### config.mk
export PLATFORM = ihp-sg13g2
export DESIGN_NAME = rr_arb4_onehot
export DESIGN_NICKNAME = d
export VERILOG_FILES = /design/src/rtl/rr_arb4_onehot.sv
export SDC_FILE = /design/constraint.sdc
export NUM_CORES = 1
export LEC_CHECK = 0
export BUFFER_PORTS_ARGS = -buffer_cell sg13g2_buf_2
export CORE_AREA = 20 20 83 86
export DETAILED_ROUTE_END_ITERATION = 8
export DIE_AREA = 0 0 103 106
export GPL_TIMING_DRIVEN = 1
export PLACE_DENSITY = 0.45
export SLEW_MARGIN = 10
export SYNTH_ARGS = -nofsm -noshare
export SYNTH_HDL_FRONTEND = slang
export SYNTH_SLANG_ARGS = --single-unit
### constraint.sdc
create_clock -name clk -period 1.27 [get_ports clk]
set_input_delay 0.127 -clock clk [delete_from_list [all_inputs] [get_ports clk]]
set_output_delay 0.127 -clock clk [all_outputs]
set_load 0.005 [all_outputs]
### src/rtl/rr_arb4_onehot.sv
// Four-way round-robin arbiter with a registered one-hot grant and a rotating priority pointer.
// Optional grant-hold timeout is built only when ARB_TIMEOUT_EN is defined.
module rr_arb4_onehot #(
  parameter int unsigned TIMEOUT_CYCLES = 32'd15
) (
  input  logic       clk,
  input  logic       rst_n,
  input  logic [3:0] req,
  // "release" is a reserved word, so the owner's release pulse is named release_pulse.
  input  logic       release_pulse,
  output logic [3:0] grant,
  output logic       grant_valid,
  output logic       timeout
);

  typedef enum logic {
    S_IDLE  = 1'b0,
    S_OWNED = 1'b1
  } state_t;

  state_t     r_state;
  state_t     w_state_nxt;
  logic [1:0] r_ptr;
  logic [1:0] w_ptr_nxt;
  logic [3:0] r_grant;
  logic [3:0] w_grant_nxt;
  logic       r_grant_valid;
  logic [1:0] w_owner;
  logic       w_drop;

  // First asserted request scanning ptr, ptr+1, ... modulo 4.
  function automatic logic [1:0] f_rr_pick(input logic [3:0] rq, input logic [1:0] p);
    logic [1:0] idx;
    logic [1:0] sel;
    logic       found;
    sel   = p;
    found = 1'b0;
    for (int k = 0; k < 4; k++) begin
      idx = p + 2'(k);
      if (!found && rq[idx]) begin
        sel   = idx;
        found = 1'b1;
      end
    end
    return sel;
  endfunction

  function automatic logic [1:0] f_encode(input logic [3:0] oh);
    case (oh)
      4'b0001: f_encode = 2'd0;
      4'b0010: f_encode = 2'd1;
      4'b0100: f_encode = 2'd2;
      4'b1000: f_encode = 2'd3;
      default: f_encode = 2'd0;
    endcase
  endfunction

`ifdef ARB_TIMEOUT_EN
  localparam logic [7:0] LP_LAST = 8'(TIMEOUT_CYCLES - 32'd1);

  logic [7:0] r_cnt;
  logic       r_timeout;
  logic       w_timeout_nxt;

  // Hold counter: zero on entry to OWNED, counts every OWNED cycle.
  always_ff @(posedge clk or negedge rst_n) begin
    if (!rst_n) begin
      r_cnt <= 8'd0;
    end else if (r_state == S_OWNED) begin
      r_cnt <= r_cnt + 8'd1;
    end else begin
      r_cnt <= 8'd0;
    end
  end

  // Timeout pulse register, aligned with the grant dropping.
  always_ff @(posedge clk or negedge rst_n) begin
    if (!rst_n) begin
      r_timeout <= 1'b0;
    end else begin
      r_timeout <= w_timeout_nxt;
    end
  end

  assign timeout = r_timeout;
`else
  assign timeout = 1'b0;
`endif

  assign w_owner = f_encode(r_grant);
  assign w_drop  = release_pulse | ~(|(req & r_grant));

  // Next-state, pointer and grant decision.
  always_comb begin
    w_state_nxt = r_state;
    w_ptr_nxt   = r_ptr;
    w_grant_nxt = r_grant;
`ifdef ARB_TIMEOUT_EN
    w_timeout_nxt = 1'b0;
`endif
    case (r_state)
      S_IDLE: begin
        if (|req) begin
          w_grant_nxt = 4'b0001 << f_rr_pick(req, r_ptr);
          w_state_nxt = S_OWNED;
        end else begin
          w_grant_nxt = 4'b0000;
        end
      end
      S_OWNED: begin
        // Release beats a coincident expiry, so the timeout pulse stays low then.
        if (w_drop) begin
          w_grant_nxt = 4'b0000;
          w_state_nxt = S_IDLE;
          w_ptr_nxt   = w_owner + 2'd1;
        end
`ifdef ARB_TIMEOUT_EN
        else if (r_cnt == LP_LAST) begin
          w_grant_nxt   = 4'b0000;
          w_state_nxt   = S_IDLE;
          w_ptr_nxt     = w_owner + 2'd1;
          w_timeout_nxt = 1'b1;
        end
`endif
        else begin
          w_grant_nxt = r_grant;
        end
      end
      default: begin
        w_grant_nxt = 4'b0000;
        w_state_nxt = S_IDLE;
      end
    endcase
  end

  // State, pointer and registered grant outputs.
  always_ff @(posedge clk or negedge rst_n) begin
    if (!rst_n) begin
      r_state       <= S_IDLE;
      r_ptr         <= 2'd0;
      r_grant       <= 4'b0000;
      r_grant_valid <= 1'b0;
    end else begin
      r_state       <= w_state_nxt;
      r_ptr         <= w_ptr_nxt;
      r_grant       <= w_grant_nxt;
      r_grant_valid <= |w_grant_nxt;
    end
  end

  assign grant       = r_grant;
  assign grant_valid = r_grant_valid;

endmodule

==> metrics, run 1 <==
CP peak stage delay 250 ps; die height ~110 microns; flop-to-flop setup slack 310 ps; ant diodes 0; fin crit share 0.758; dpl cells 65; routed length on Metal2 928 microns; Distinct cells, synth 25; Switching Fraction 0.282; Num CTS Buffers 3; critical path buffer and inverter count 0; Worst-Margin Slew ~270 ps; cell count after synthesis 54; post-synthesis sequential area ratio 0.406; yosys warns 1; first-pass GRT wire length 2780 microns; Clock Latency Late Sink 150 ps; Arrival @ worst endpoint 1000 ps; RSZ-0062 raised after global routing false; IO Pins 13; Pleak approximately 0.18 uW; Setup crit end kind flip-flop; Fmax 1040 MHz; Psw 237 uW; first drt pass iteration count 3; Power Internal 604 uW; drt initial violations 27; Reg clk slew, reported paths approximately 50 ps; Metal4 Use GR 0; Max-cap violations 0; Final nets 77; Hold Crit Class in -> async; Commonest cells post-synth dfrbpq_1 (7), nand2b_1 (5), o21ai_1 (5), a21o_1 (4); setup bufs post-CTS 0; Slew Limit Fails 0; routed via count 445; combinational share of power 0.339; critical path's top delay family compound AO/OA/AOI/OAI gates; Area Growth Syn to Fin 15.7%; final setup fails 0; Design Area, Final 976 sq um; PD cells between 800 and 900 nW/um^2; IO Port Bufs 11; VDD IR max approximately 5.1 mV; Tmin final 963 ps; Worst setup SP type flip-flop; Final Util 0.259; crit-path max FO 5; Post-CTS Resized 0; clk buf depth 2; worst setup path category reg -> reg; Initial Util 0.224; status finished, final reports clean; syn avg cell area 15.6 sq um; Synth top area share 0.406; Slew headroom 0.894; die span in x 103 microns; main flop type after synthesis dfrbpq_1; Clock Tree Root buf_2; Mapped Area 844 sq um; full die area 10,900 sq um; Area contributors post-synth dfrbpq_1 (41%), a21o_1 (6.0%), nand2b_1 (5.4%); clock share of power 0.121; initial antenna violation count 0; Metal4 WL post-DR 9 microns; vias in the first global route 449; CP cell instances nor2b_2 -> o21ai_1 -> a221oi_1 -> a21o_1; largest net degree at the start of global routing 9; core area about 3800 sq um; placed inst area 943 sq um; pins over their fanout limit 0; Metal2 Use GR 0.0593; Critical-path top delay cell a221oi_1; Finished Layout Cells 69; biggest area consumer among synthesized cells dfrbpq_1; setup total negative slack 0 ps; HPWL after DPL approximately 1400 microns; DR WL Metal3 between 800 and 900 microns; drt wl/cell 26.2 microns; Final ANT Viol Nets 0; Setup Skew 5.74 ps; GR peak layer Metal2; gr usage total 0.0242; clk sinks 7; CP required 1300 ps; routed vias/inst 6.45; fraction of layout cells with a size suffix above 1 0.246; most common cell in the netlist dfrbpq_1; gp weighted congestion 0.473; Metal3 Use GR 0.0402; CTS tree built; H-tree depth 1; hold_buf cts 0; # DRC 0; synthesized flop and latch total 7; row count 16; final WL 1810 microns; Syn Nets about 60; hold violation total from the final report 0; total grt overflow 0; Seq pwr share 0.540; well tap count 0
-- final cells by class --
class | count | area, sq um
fillers | 273 | 2800
clock buffers | 3 | 27.2
flip-flops and latches | 7 | 343
multi-input cells | 42 | 470
clock inverters | 1 | 5.44
tie cells | 1 | 7.26
repair buffers | 12 | 107
inverters | 3 | 16.3
-- registers in the layout (all words and copies together), names as in the netlist --
signal       cells
grant            4
grant_valid      1
r_ptr            2
-- final timing paths --
| kind | from | to | cells after the start |
|---|---|---|---|
| worst max-delay path | r_ptr[0] | grant[1] | 4 |
| worst min-delay path | rst_n | r_ptr[0] | 1 |
| worst max register to register | r_ptr[0] | grant[1] | 4 |
| max in group asynchronous | rst_n | grant_valid | 1 |
| min in group clk | release_pulse | grant[2] | 4 |
| worst min register to register | grant[0] | grant[0] | 2 |
-- metal layers --
| layer | vias up | share of wire |
|---|---|---|
| Metal1 | 232 | - |
| Metal2 | 211 | 0.51 |
| Metal3 | 2 | 0.48 |
| Metal4 | 0 | 0.0050 |
| Metal5 | - | 0 |
-- worst register-to-register path, stage by stage (launching register included) --
cell and delay [ps]:
dfrbpq_1 230, nor2b_2 130, o21ai_1 60, a221oi_1 250, a21o_1 170
-- stage by stage --
step / setup slack, ps / hold slack, ps / power [uW]
finish: 307 / 220 / 841
global route: 223 / 209 / 892
CTS: 293 / 214 / 848
detailed placement: 318 / 358 / 743
global placement: 299 / 364 / 743
floorplan: 430 / 224 / 637
-- cell usage in the layout, fill, tap and decap left out --
cell,Yosys,routed
a21o_1,4,4
a21oi_1,3,3
a21oi_2,1,1
a221oi_1,1,1
a22oi_1,2,2
and3_1,2,2
and4_1,1,1
buf_1,1,1
buf_2,0,14
dfrbpq_1,7,7
inv_1,3,4
mux2_1,1,1
mux2_2,1,1
nand2b_1,5,5
nand3_1,3,3
nand3b_1,1,1
nand4_1,1,1
nor2_1,1,1
nor2b_2,1,1
nor3_1,2,2
nor4_1,1,1
o21ai_1,5,5
or2_1,2,2
or3_1,2,2
tielo,1,1
xnor2_1,2,2
-- power groups by stage --
stage          clock network, uW  registers (uW)  logic (uW)
2_1_floorplan                  0             450         187
3_3_place_gp                   0             461         282
3_5_place_dp                   0             460         282
4_1_cts                      107             455         286
5_1_grt                      116             463         313
6_report                     102             454         285
-- kinds of logic (layout without fill, tap and decap cells) --
logic type	Yosys count	after routing	synth area share
other	1	1	0.00860
AOI/OAI and AO/OA	16	16	0.206
DFF	7	7	0.406
buffers and inverters	4	19	0.0280
xor gates and xnor gates	2	2	0.0344
and+or+nand+nor	22	22	0.271
muxes	2	2	0.0452
No activity file was read; power rests on OpenSTA's default activity.
==> run 2, diff against run 1 <==
- ABC_AREA: not set -> 1
- PLACE_DENSITY: 0.45 -> 0.55
- clock period: 1.27 -> 0.99 ns (I/O delays scaled with it)
==> run 2 against run 1 <==
  * The run now ends with negative setup slack unresolved
  * Sequential share of layout area fell by 12 points
  * Clock power rose by 26%
  * Non-clock buffer count rose by 20
  * Combinational power grew to 4.2 times the previous value
  * Worst setup slack got worse by 490 ps
  * Critical path type unchanged
  * Global-route usage is 1.1 points higher
  * Total power grew 130%
  * Register-to-register slack lost 490 ps
==> metrics, run 2 <==
HPWL after DPL 2070 microns (was 1440 microns); Setup WS post-layout -188 ps (was 307 ps); CP cell instances buf_2 -> xor2_1 -> nand2_1 -> nand2_2 -> buf_1 -> nand2_1 -> nand3_1 -> nand2_1 -> nor2_2 -> nand3_1 -> nand2_1 (was nor2b_2 -> o21ai_1 -> a221oi_1 -> a21o_1); most common cell in the netlist nand2_1 (was dfrbpq_1); placed inst area 1410 sq um (was 943 sq um); Switching Fraction 0.416 (was 0.282); Slew headroom 0.894 (about the same); Setup Skew 1.96 ps (was 5.74 ps); failing checks negative setup slack; max reg flops 4 (unchanged); Commonest cells post-synth nand2_1 (37), nand2_2 (13), nand3_1 (12), dfrbpq_1 (7), inv_1 (7) (was dfrbpq_1 (7), nand2b_1 (5), o21ai_1 (5), a21o_1 (4)); routed vias/inst 5.26 (was 6.45); cell count after synthesis 103 (was 54); core area 3770 sq um (unchanged); gp weighted congestion 0.453 (was 0.473); biggest area consumer among synthesized cells dfrbpq_1 (unchanged); hold_buf cts 0 (unchanged); fraction of layout cells with a size suffix above 1 0.346 (was 0.246); Pleak 0.147 uW (was 0.176 uW); IO Port Bufs 11 (unchanged); Psw 790 uW (was 237 uW); Metal4 Use GR 0 (unchanged); Reg clk slew, reported paths 50 ps (about the same); Finished Layout Cells 136 (was 69); hold violation total from the final report 0 (unchanged); final WL 2520 microns (was 1810 microns); Worst-Margin Slew 266 ps (about the same); Worst setup SP type flip-flop (unchanged); Max-cap violations 0 (unchanged); Final nets 144 (was 77); Area contributors post-synth dfrbpq_1 (28%), nand2_1 (22%), nand2_2 (12%) (was dfrbpq_1 (41%), a21o_1 (6.0%), nand2b_1 (5.4%)); clk sinks 7 (unchanged); worst setup path start r_ptr[0] (unchanged); status finished with violations (was finished, final reports clean); Metal3 Use GR 0.0477 (was 0.0402); H-tree depth 1 (unchanged); Synth top area share 0.280 (was 0.406); Power, Total 1900 uW (was 841 uW); leading cell type in the layout, fill and taps excluded nand2_1 (was buf_2); gr usage total 0.0349 (was 0.0242); VDD IR max 6.94 mV (was 5.12 mV); Final ANT Viol Nets 0 (unchanged); Metal2 Use GR 0.0998 (was 0.0593); synthesized flop and latch total 7 (unchanged); vias in the first global route 762 (was 449); reg2reg start r_ptr[0] (unchanged); yosys warns 1 (unchanged); CP peak stage delay 210 ps (was 250 ps); clock share of power 0.068 (was 0.121); Clock Latency Late Sink 150 ps (about the same); Slew Limit Fails 0 (unchanged); routed via count 715 (was 445); CP required 1030 ps (was 1300 ps); worst reg2reg path depth 11 (was 4); full die area 10,900 sq um (unchanged); CTS tree built (unchanged); ant diodes 0 (unchanged); RR Endpoint grant[0] (was grant[1]); Setup crit end kind flip-flop (unchanged); worst setup path category reg -> reg (unchanged); Crit path depth 11 (was 4); Critical Path Most Common Cell nand2_1; hold_ws 160 ps (was 220 ps); combinational share of power 0.624 (was 0.339); first drt pass iteration count 4 (was 3); critical path buffer and inverter count 2 (was 0); Distinct cells, synth 21 (was 25); final setup fails 4 (was 0); crit-path max FO 3 (was 5); drt wl/cell 18.5 microns (was 26.2 microns); most frequent cells in the layout nand2_1 (31), nand2_2 (19), buf_1 (17) (was buf_2 (14), dfrbpq_1 (7), o21ai_1 (5), nand2b_1 (5)); total grt overflow 0 (unchanged); main flop type after synthesis dfrbpq_1 (unchanged); die height 106 microns (unchanged); fin crit share 1.19 (was 0.758); IO Pins 13 (unchanged); RSZ-0062 raised after global routing true (was false); well tap count 0 (unchanged); Critical-path top delay cell dfrbpq_2 (was a221oi_1); Fmax 849 MHz (was 1040 MHz); # DRC 0 (unchanged); clk buf depth 2 (unchanged); PD cells 1250 nW/um^2 (was 861 nW/um^2); critical path's top delay family simple AND/OR/NAND/NOR gates (was compound AO/OA/AOI/OAI gates); dpl cells 126 (was 65); CP Capture Point grant[0] (was grant[1]); Mapped Area 1230 sq um (was 844 sq um); FF/Latch Area 347 sq um (was 343 sq um); post-synthesis sequential area ratio 0.280 (was 0.406); Arrival @ worst endpoint 1210 ps (was 1000 ps); Power Internal 1110 uW (was 604 uW); fill cell count 264 (was 273); Clock Tree Root buf_2 (unchanged); flop-to-flop setup slack -190 ps (was 310 ps); Area Growth Syn to Fin 23.5% (was 15.7%); die span in x 103 microns (unchanged); Seq pwr share 0.308 (was 0.540); Initial Util 0.325 (was 0.224); Final Util 0.401 (was 0.259); drt initial violations 24 (was 27); largest net degree at the start of global routing 8 (was 9); Syn Nets 110 (was 61); Hold Crit Class in -> reg (was in -> async); GR peak layer Metal2 (unchanged); initial antenna violation count 0 (unchanged); footprint of the multi-input gates 775 sq um (was 470 sq um); row count 16 (unchanged); pins over their fanout limit 0 (unchanged); Design Area, Final 1520 sq um (was 976 sq um); Num CTS Buffers 3 (unchanged); first-pass GRT wire length 4320 microns (was 2780 microns); Tmin final 1180 ps (was 963 ps); syn avg cell area 11.9 sq um (was 15.6 sq um)
run 2: changes by cell type after synthesis, moves of 2 or more:
cell | before | now
and3_1 | 2 | 0
or3_1 | 2 | 0
nand2_1 | 0 | 37
xor2_1 | 0 | 2
inv_1 | 3 | 7
a22oi_1 | 2 | 0
nand2b_1 | 5 | 0
or2_1 | 2 | 0
nand3_1 | 3 | 12
nor2_1 | 1 | 5
a21o_1 | 4 | 0
nand2_2 | 0 | 13
run 2: stage by stage:
stage / setup TNS, ps / worst slack [ps]
after floorplan: -8.29 / -4.49
after global placement: -381 / -120
after detailed placement: -568 / -165
after CTS: -539 / -151
after global routing: -1010 / -283
final: -613 / -188
run 2: what timing repair did:
action	4_1_cts	5_1_grt
setup buffers	6	0
resized for setup	3	3
pin swaps	2	5
endpoints found under the setup margin	4	4
run 2: power by group through the flow:
stage / combinational (uW) / sequential, uW / clock (uW)
after CTS: 1160 / 584 / 132
after detailed placement: 1060 / 592 / 0
after global routing: 1330 / 594 / 143
final: 1190 / 585 / 129
after floorplan: 831 / 576 / 0
after global placement: 1030 / 587 / 0
run 2: worst min-delay path by stage:
stage,from,end,slack (ps),depth (start not counted)
2_1_floorplan,rst_n,grant[0],200,0
3_3_place_gp,grant_valid,grant_valid,310,2
3_5_place_dp,grant_valid,grant_valid,310,2
4_1_cts,release_pulse,grant_valid,160,4
5_1_grt,release_pulse,grant_valid,180,4
6_report,release_pulse,grant_valid,160,4
run 2: routing by layer:
metal   share of wire  up-vias  wire length, microns
Metal5              0        -                     0
Metal4          0.042        0                   107
Metal3           0.38       19                   964
Metal2           0.57      304                  1450
Metal1              -      392                     -
run 2: area by class of cell:
class / instances / share of cell area
Sequential cell: 7 / 0.229
Inverter: 9 / 0.0431
Clock inverter: 1 / 0.00359
Multi-Input combinational cell: 83 / 0.511
Clock buffer: 3 / 0.0180
Timing Repair Buffer: 32 / 0.190
Tie cell: 1 / 0.00479
run 2: logic make-up after synthesis:
family / after synthesis / synth area share
buffers and inverters: 12 / 0.114
AND/OR/NAND/NOR: 72 / 0.497
other: 1 / 0.00592
AO/OA/AOI/OAI: 7 / 0.0562
XOR/XNOR: 4 / 0.0473
flip-flops: 7 / 0.280
run 2: worst register-to-register path, stage delays in order (launching register included):
cell	delay, ps
dfrbpq_2	210
buf_2	90
xor2_1	120
nand2_1	90
nand2_2	50
buf_1	70
nand2_1	50
nand3_1	70
nand2_1	80
nor2_2	80
nand3_1	100
nand2_1	50
==> run 3, diff against run 2 <==
- RECOVER_POWER: not set -> 100
- SLEW_MARGIN: 10 -> 0
==> run 3 against run 2 <==
  * The run still ends with negative setup slack unresolved
  * Die area unchanged
  * Clock skew about the same
  * Sequential share of layout area increased by 0.17 points
  * Combinational power about the same
  * Clock power about the same
  * Fmax about the same
  * Flip-flop and latch count unchanged
  * Cell count unchanged
  * Non-clock buffer count unchanged
  * Largest power group unchanged
  * Highest routed layer unchanged
==> metrics, run 3 (synthesis gave the netlist of run 2 again) <==
VDD IR max 5.92 mV (was 6.94 mV); RSZ-0062 raised after global routing true (unchanged); HPWL after DPL 2070 microns (unchanged); Num CTS Buffers 3 (unchanged); Clock Latency Late Sink 150 ps (about the same); GR peak layer Metal2 (unchanged); crit-path max FO 3 (unchanged); IO Port Bufs 11 (unchanged); Arrival @ worst endpoint 1210 ps (about the same); CP Capture Point grant[0] (unchanged); full die area 10,900 sq um (unchanged); most frequent cells in the layout nand2_1 (31), buf_1 (23), nand2_2 (19) (was nand2_1 (31), nand2_2 (19), buf_1 (17)); RR Endpoint grant[0] (unchanged); Worst-Margin Slew 266 ps (about the same); routed via count 719 (was 715); status finished with violations (unchanged); Metal3 Use GR 0.0477 (unchanged); Slew Limit Fails 0 (unchanged); Tmin final 1180 ps (about the same); Area Growth Syn to Fin 22.6% (was 23.5%); Max-cap violations 0 (unchanged); Metal2 Use GR 0.0998 (unchanged); IO Pins 13 (unchanged); Setup WS post-layout -187 ps (was -188 ps); worst setup path category reg -> reg (unchanged); Slew headroom 0.894 (unchanged); initial antenna violation count 0 (unchanged); HP Start release_pulse (unchanged); Psw 790 uW (about the same); die height 106 microns (unchanged); max reg flops 4 (unchanged); routed vias/inst 5.29 (was 5.26); fin crit share 1.19 (about the same); ant diodes 0 (unchanged); Hold Crit Class in -> reg (unchanged); drt initial violations 26 (was 24); Pleak 0.147 uW (about the same); CP required 1030 ps (about the same); largest net degree at the start of global routing 8 (unchanged); drt wl/cell 18.5 microns (about the same); Reg clk slew, reported paths 50 ps (about the same); Final nets 144 (unchanged); total grt overflow 0 (unchanged); Setup crit end kind flip-flop (unchanged); Final ANT Viol Nets 0 (unchanged); first drt pass iteration count 4 (unchanged); flop-to-flop setup slack -190 ps (about the same); Finished Layout Cells 136 (unchanged); clk buf depth 2 (unchanged); hold violation total from the final report 0 (unchanged); Worst setup SP type flip-flop (unchanged); setup total negative slack -610 ps (was -613 ps); reg2reg start r_ptr[0] (unchanged); PD cells 1250 nW/um^2 (about the same); die span in x 103 microns (unchanged); # DRC 0 (unchanged); Clock Tree Root buf_2 (unchanged); hold_buf cts 0 (unchanged); H-tree depth 1 (unchanged); Metal4 Use GR 0 (unchanged); final WL 2520 microns (about the same); Seq pwr share 0.310 (was 0.308); pins over their fanout limit 0 (unchanged); worst setup path start r_ptr[0] (unchanged); gp weighted congestion 0.453 (unchanged); clk sinks 7 (unchanged); failing checks negative setup slack (unchanged); fraction of layout cells with a size suffix above 1 0.301 (was 0.346); dpl cells 126 (unchanged); Setup Skew 2.08 ps (was 1.96 ps); row count 16 (unchanged); gr usage total 0.0349 (unchanged); Initial Util 0.325 (unchanged); core area 3770 sq um (unchanged); Switching Fraction 0.419 (was 0.416); first-pass GRT wire length 4320 microns (unchanged); CTS tree built (unchanged); Power Internal 1100 uW (was 1110 uW); Fmax 849 MHz (about the same); final setup fails 4 (unchanged); worst reg2reg path depth 11 (unchanged); well tap count 0 (unchanged); clock share of power 0.068 (about the same); leading cell type in the layout, fill and taps excluded nand2_1 (unchanged); combinational share of power 0.622 (was 0.624); vias in the first global route 762 (unchanged)
-- run 3: cell types whose count changed in the layout (fill, tap and decap cells not counted) --
cell   change
buf_1      +6
buf_2      -6
-- run 3: area by class of cell --
cell class	instances	area (sq um)
fill	269	2270
multi-input combinational	83	775
sequential	7	347
timing repair buffer	32	278
inverter	9	65.3
clock buffer	3	27.2
tie	1	7.26
clock inverter	1	5.44
-- run 3: critical path, stage by stage, from the launching register on --
cell and delay (ps):
dfrbpq_2 210, buf_2 90, xor2_1 120, nand2_1 90, nand2_2 50, buf_1 70
nand2_1 50, nand3_1 70, nand2_1 80, nor2_2 80, nand3_1 100, nand2_1 50
-- run 3: how the worst min path moves through the flow --
stage	end	slack, ps	depth (start not counted)
global placement	grant_valid	310	2
global route	grant_valid	180	4
CTS	grant_valid	160	4
detailed placement	grant_valid	310	2
floorplan	grant[0]	200	0
finish	grant_valid	160	4
-- run 3: power groups by stage --
stage	registers [uW]	clock network (uW)	logic, uW
floorplan	576	0	831
detailed placement	592	0	1060
finish	584	129	1170
global route	592	143	1320
CTS	584	132	1160
global placement	587	0	1030
-- run 3: what timing repair did --
action	CTS	global route
setup endpoints to repair	4	4
gates resized for setup	3	3
setup buffers	6	0
pin swaps	2	5
-- run 3: metal layers --
metal	vias up	wire length [microns]
Metal3	19	971
Metal5	-	0
Metal2	308	1440
Metal1	392	-
Metal4	0	107
-- run 3: per-stage QoR --
stage	setup slack (ps)	total power, uW	hold slack [ps]	utilization	cell area, sq um
6_report	-187	1890	160	0.399	1500
5_1_grt	-283	2050	179	0.399	1500
4_1_cts	-151	1870	160	0.398	1500
3_5_place_dp	-165	1650	314	0.375	1410
3_3_place_gp	-120	1620	312	0.375	1410
2_1_floorplan	-4.49	1410	196	-	1250
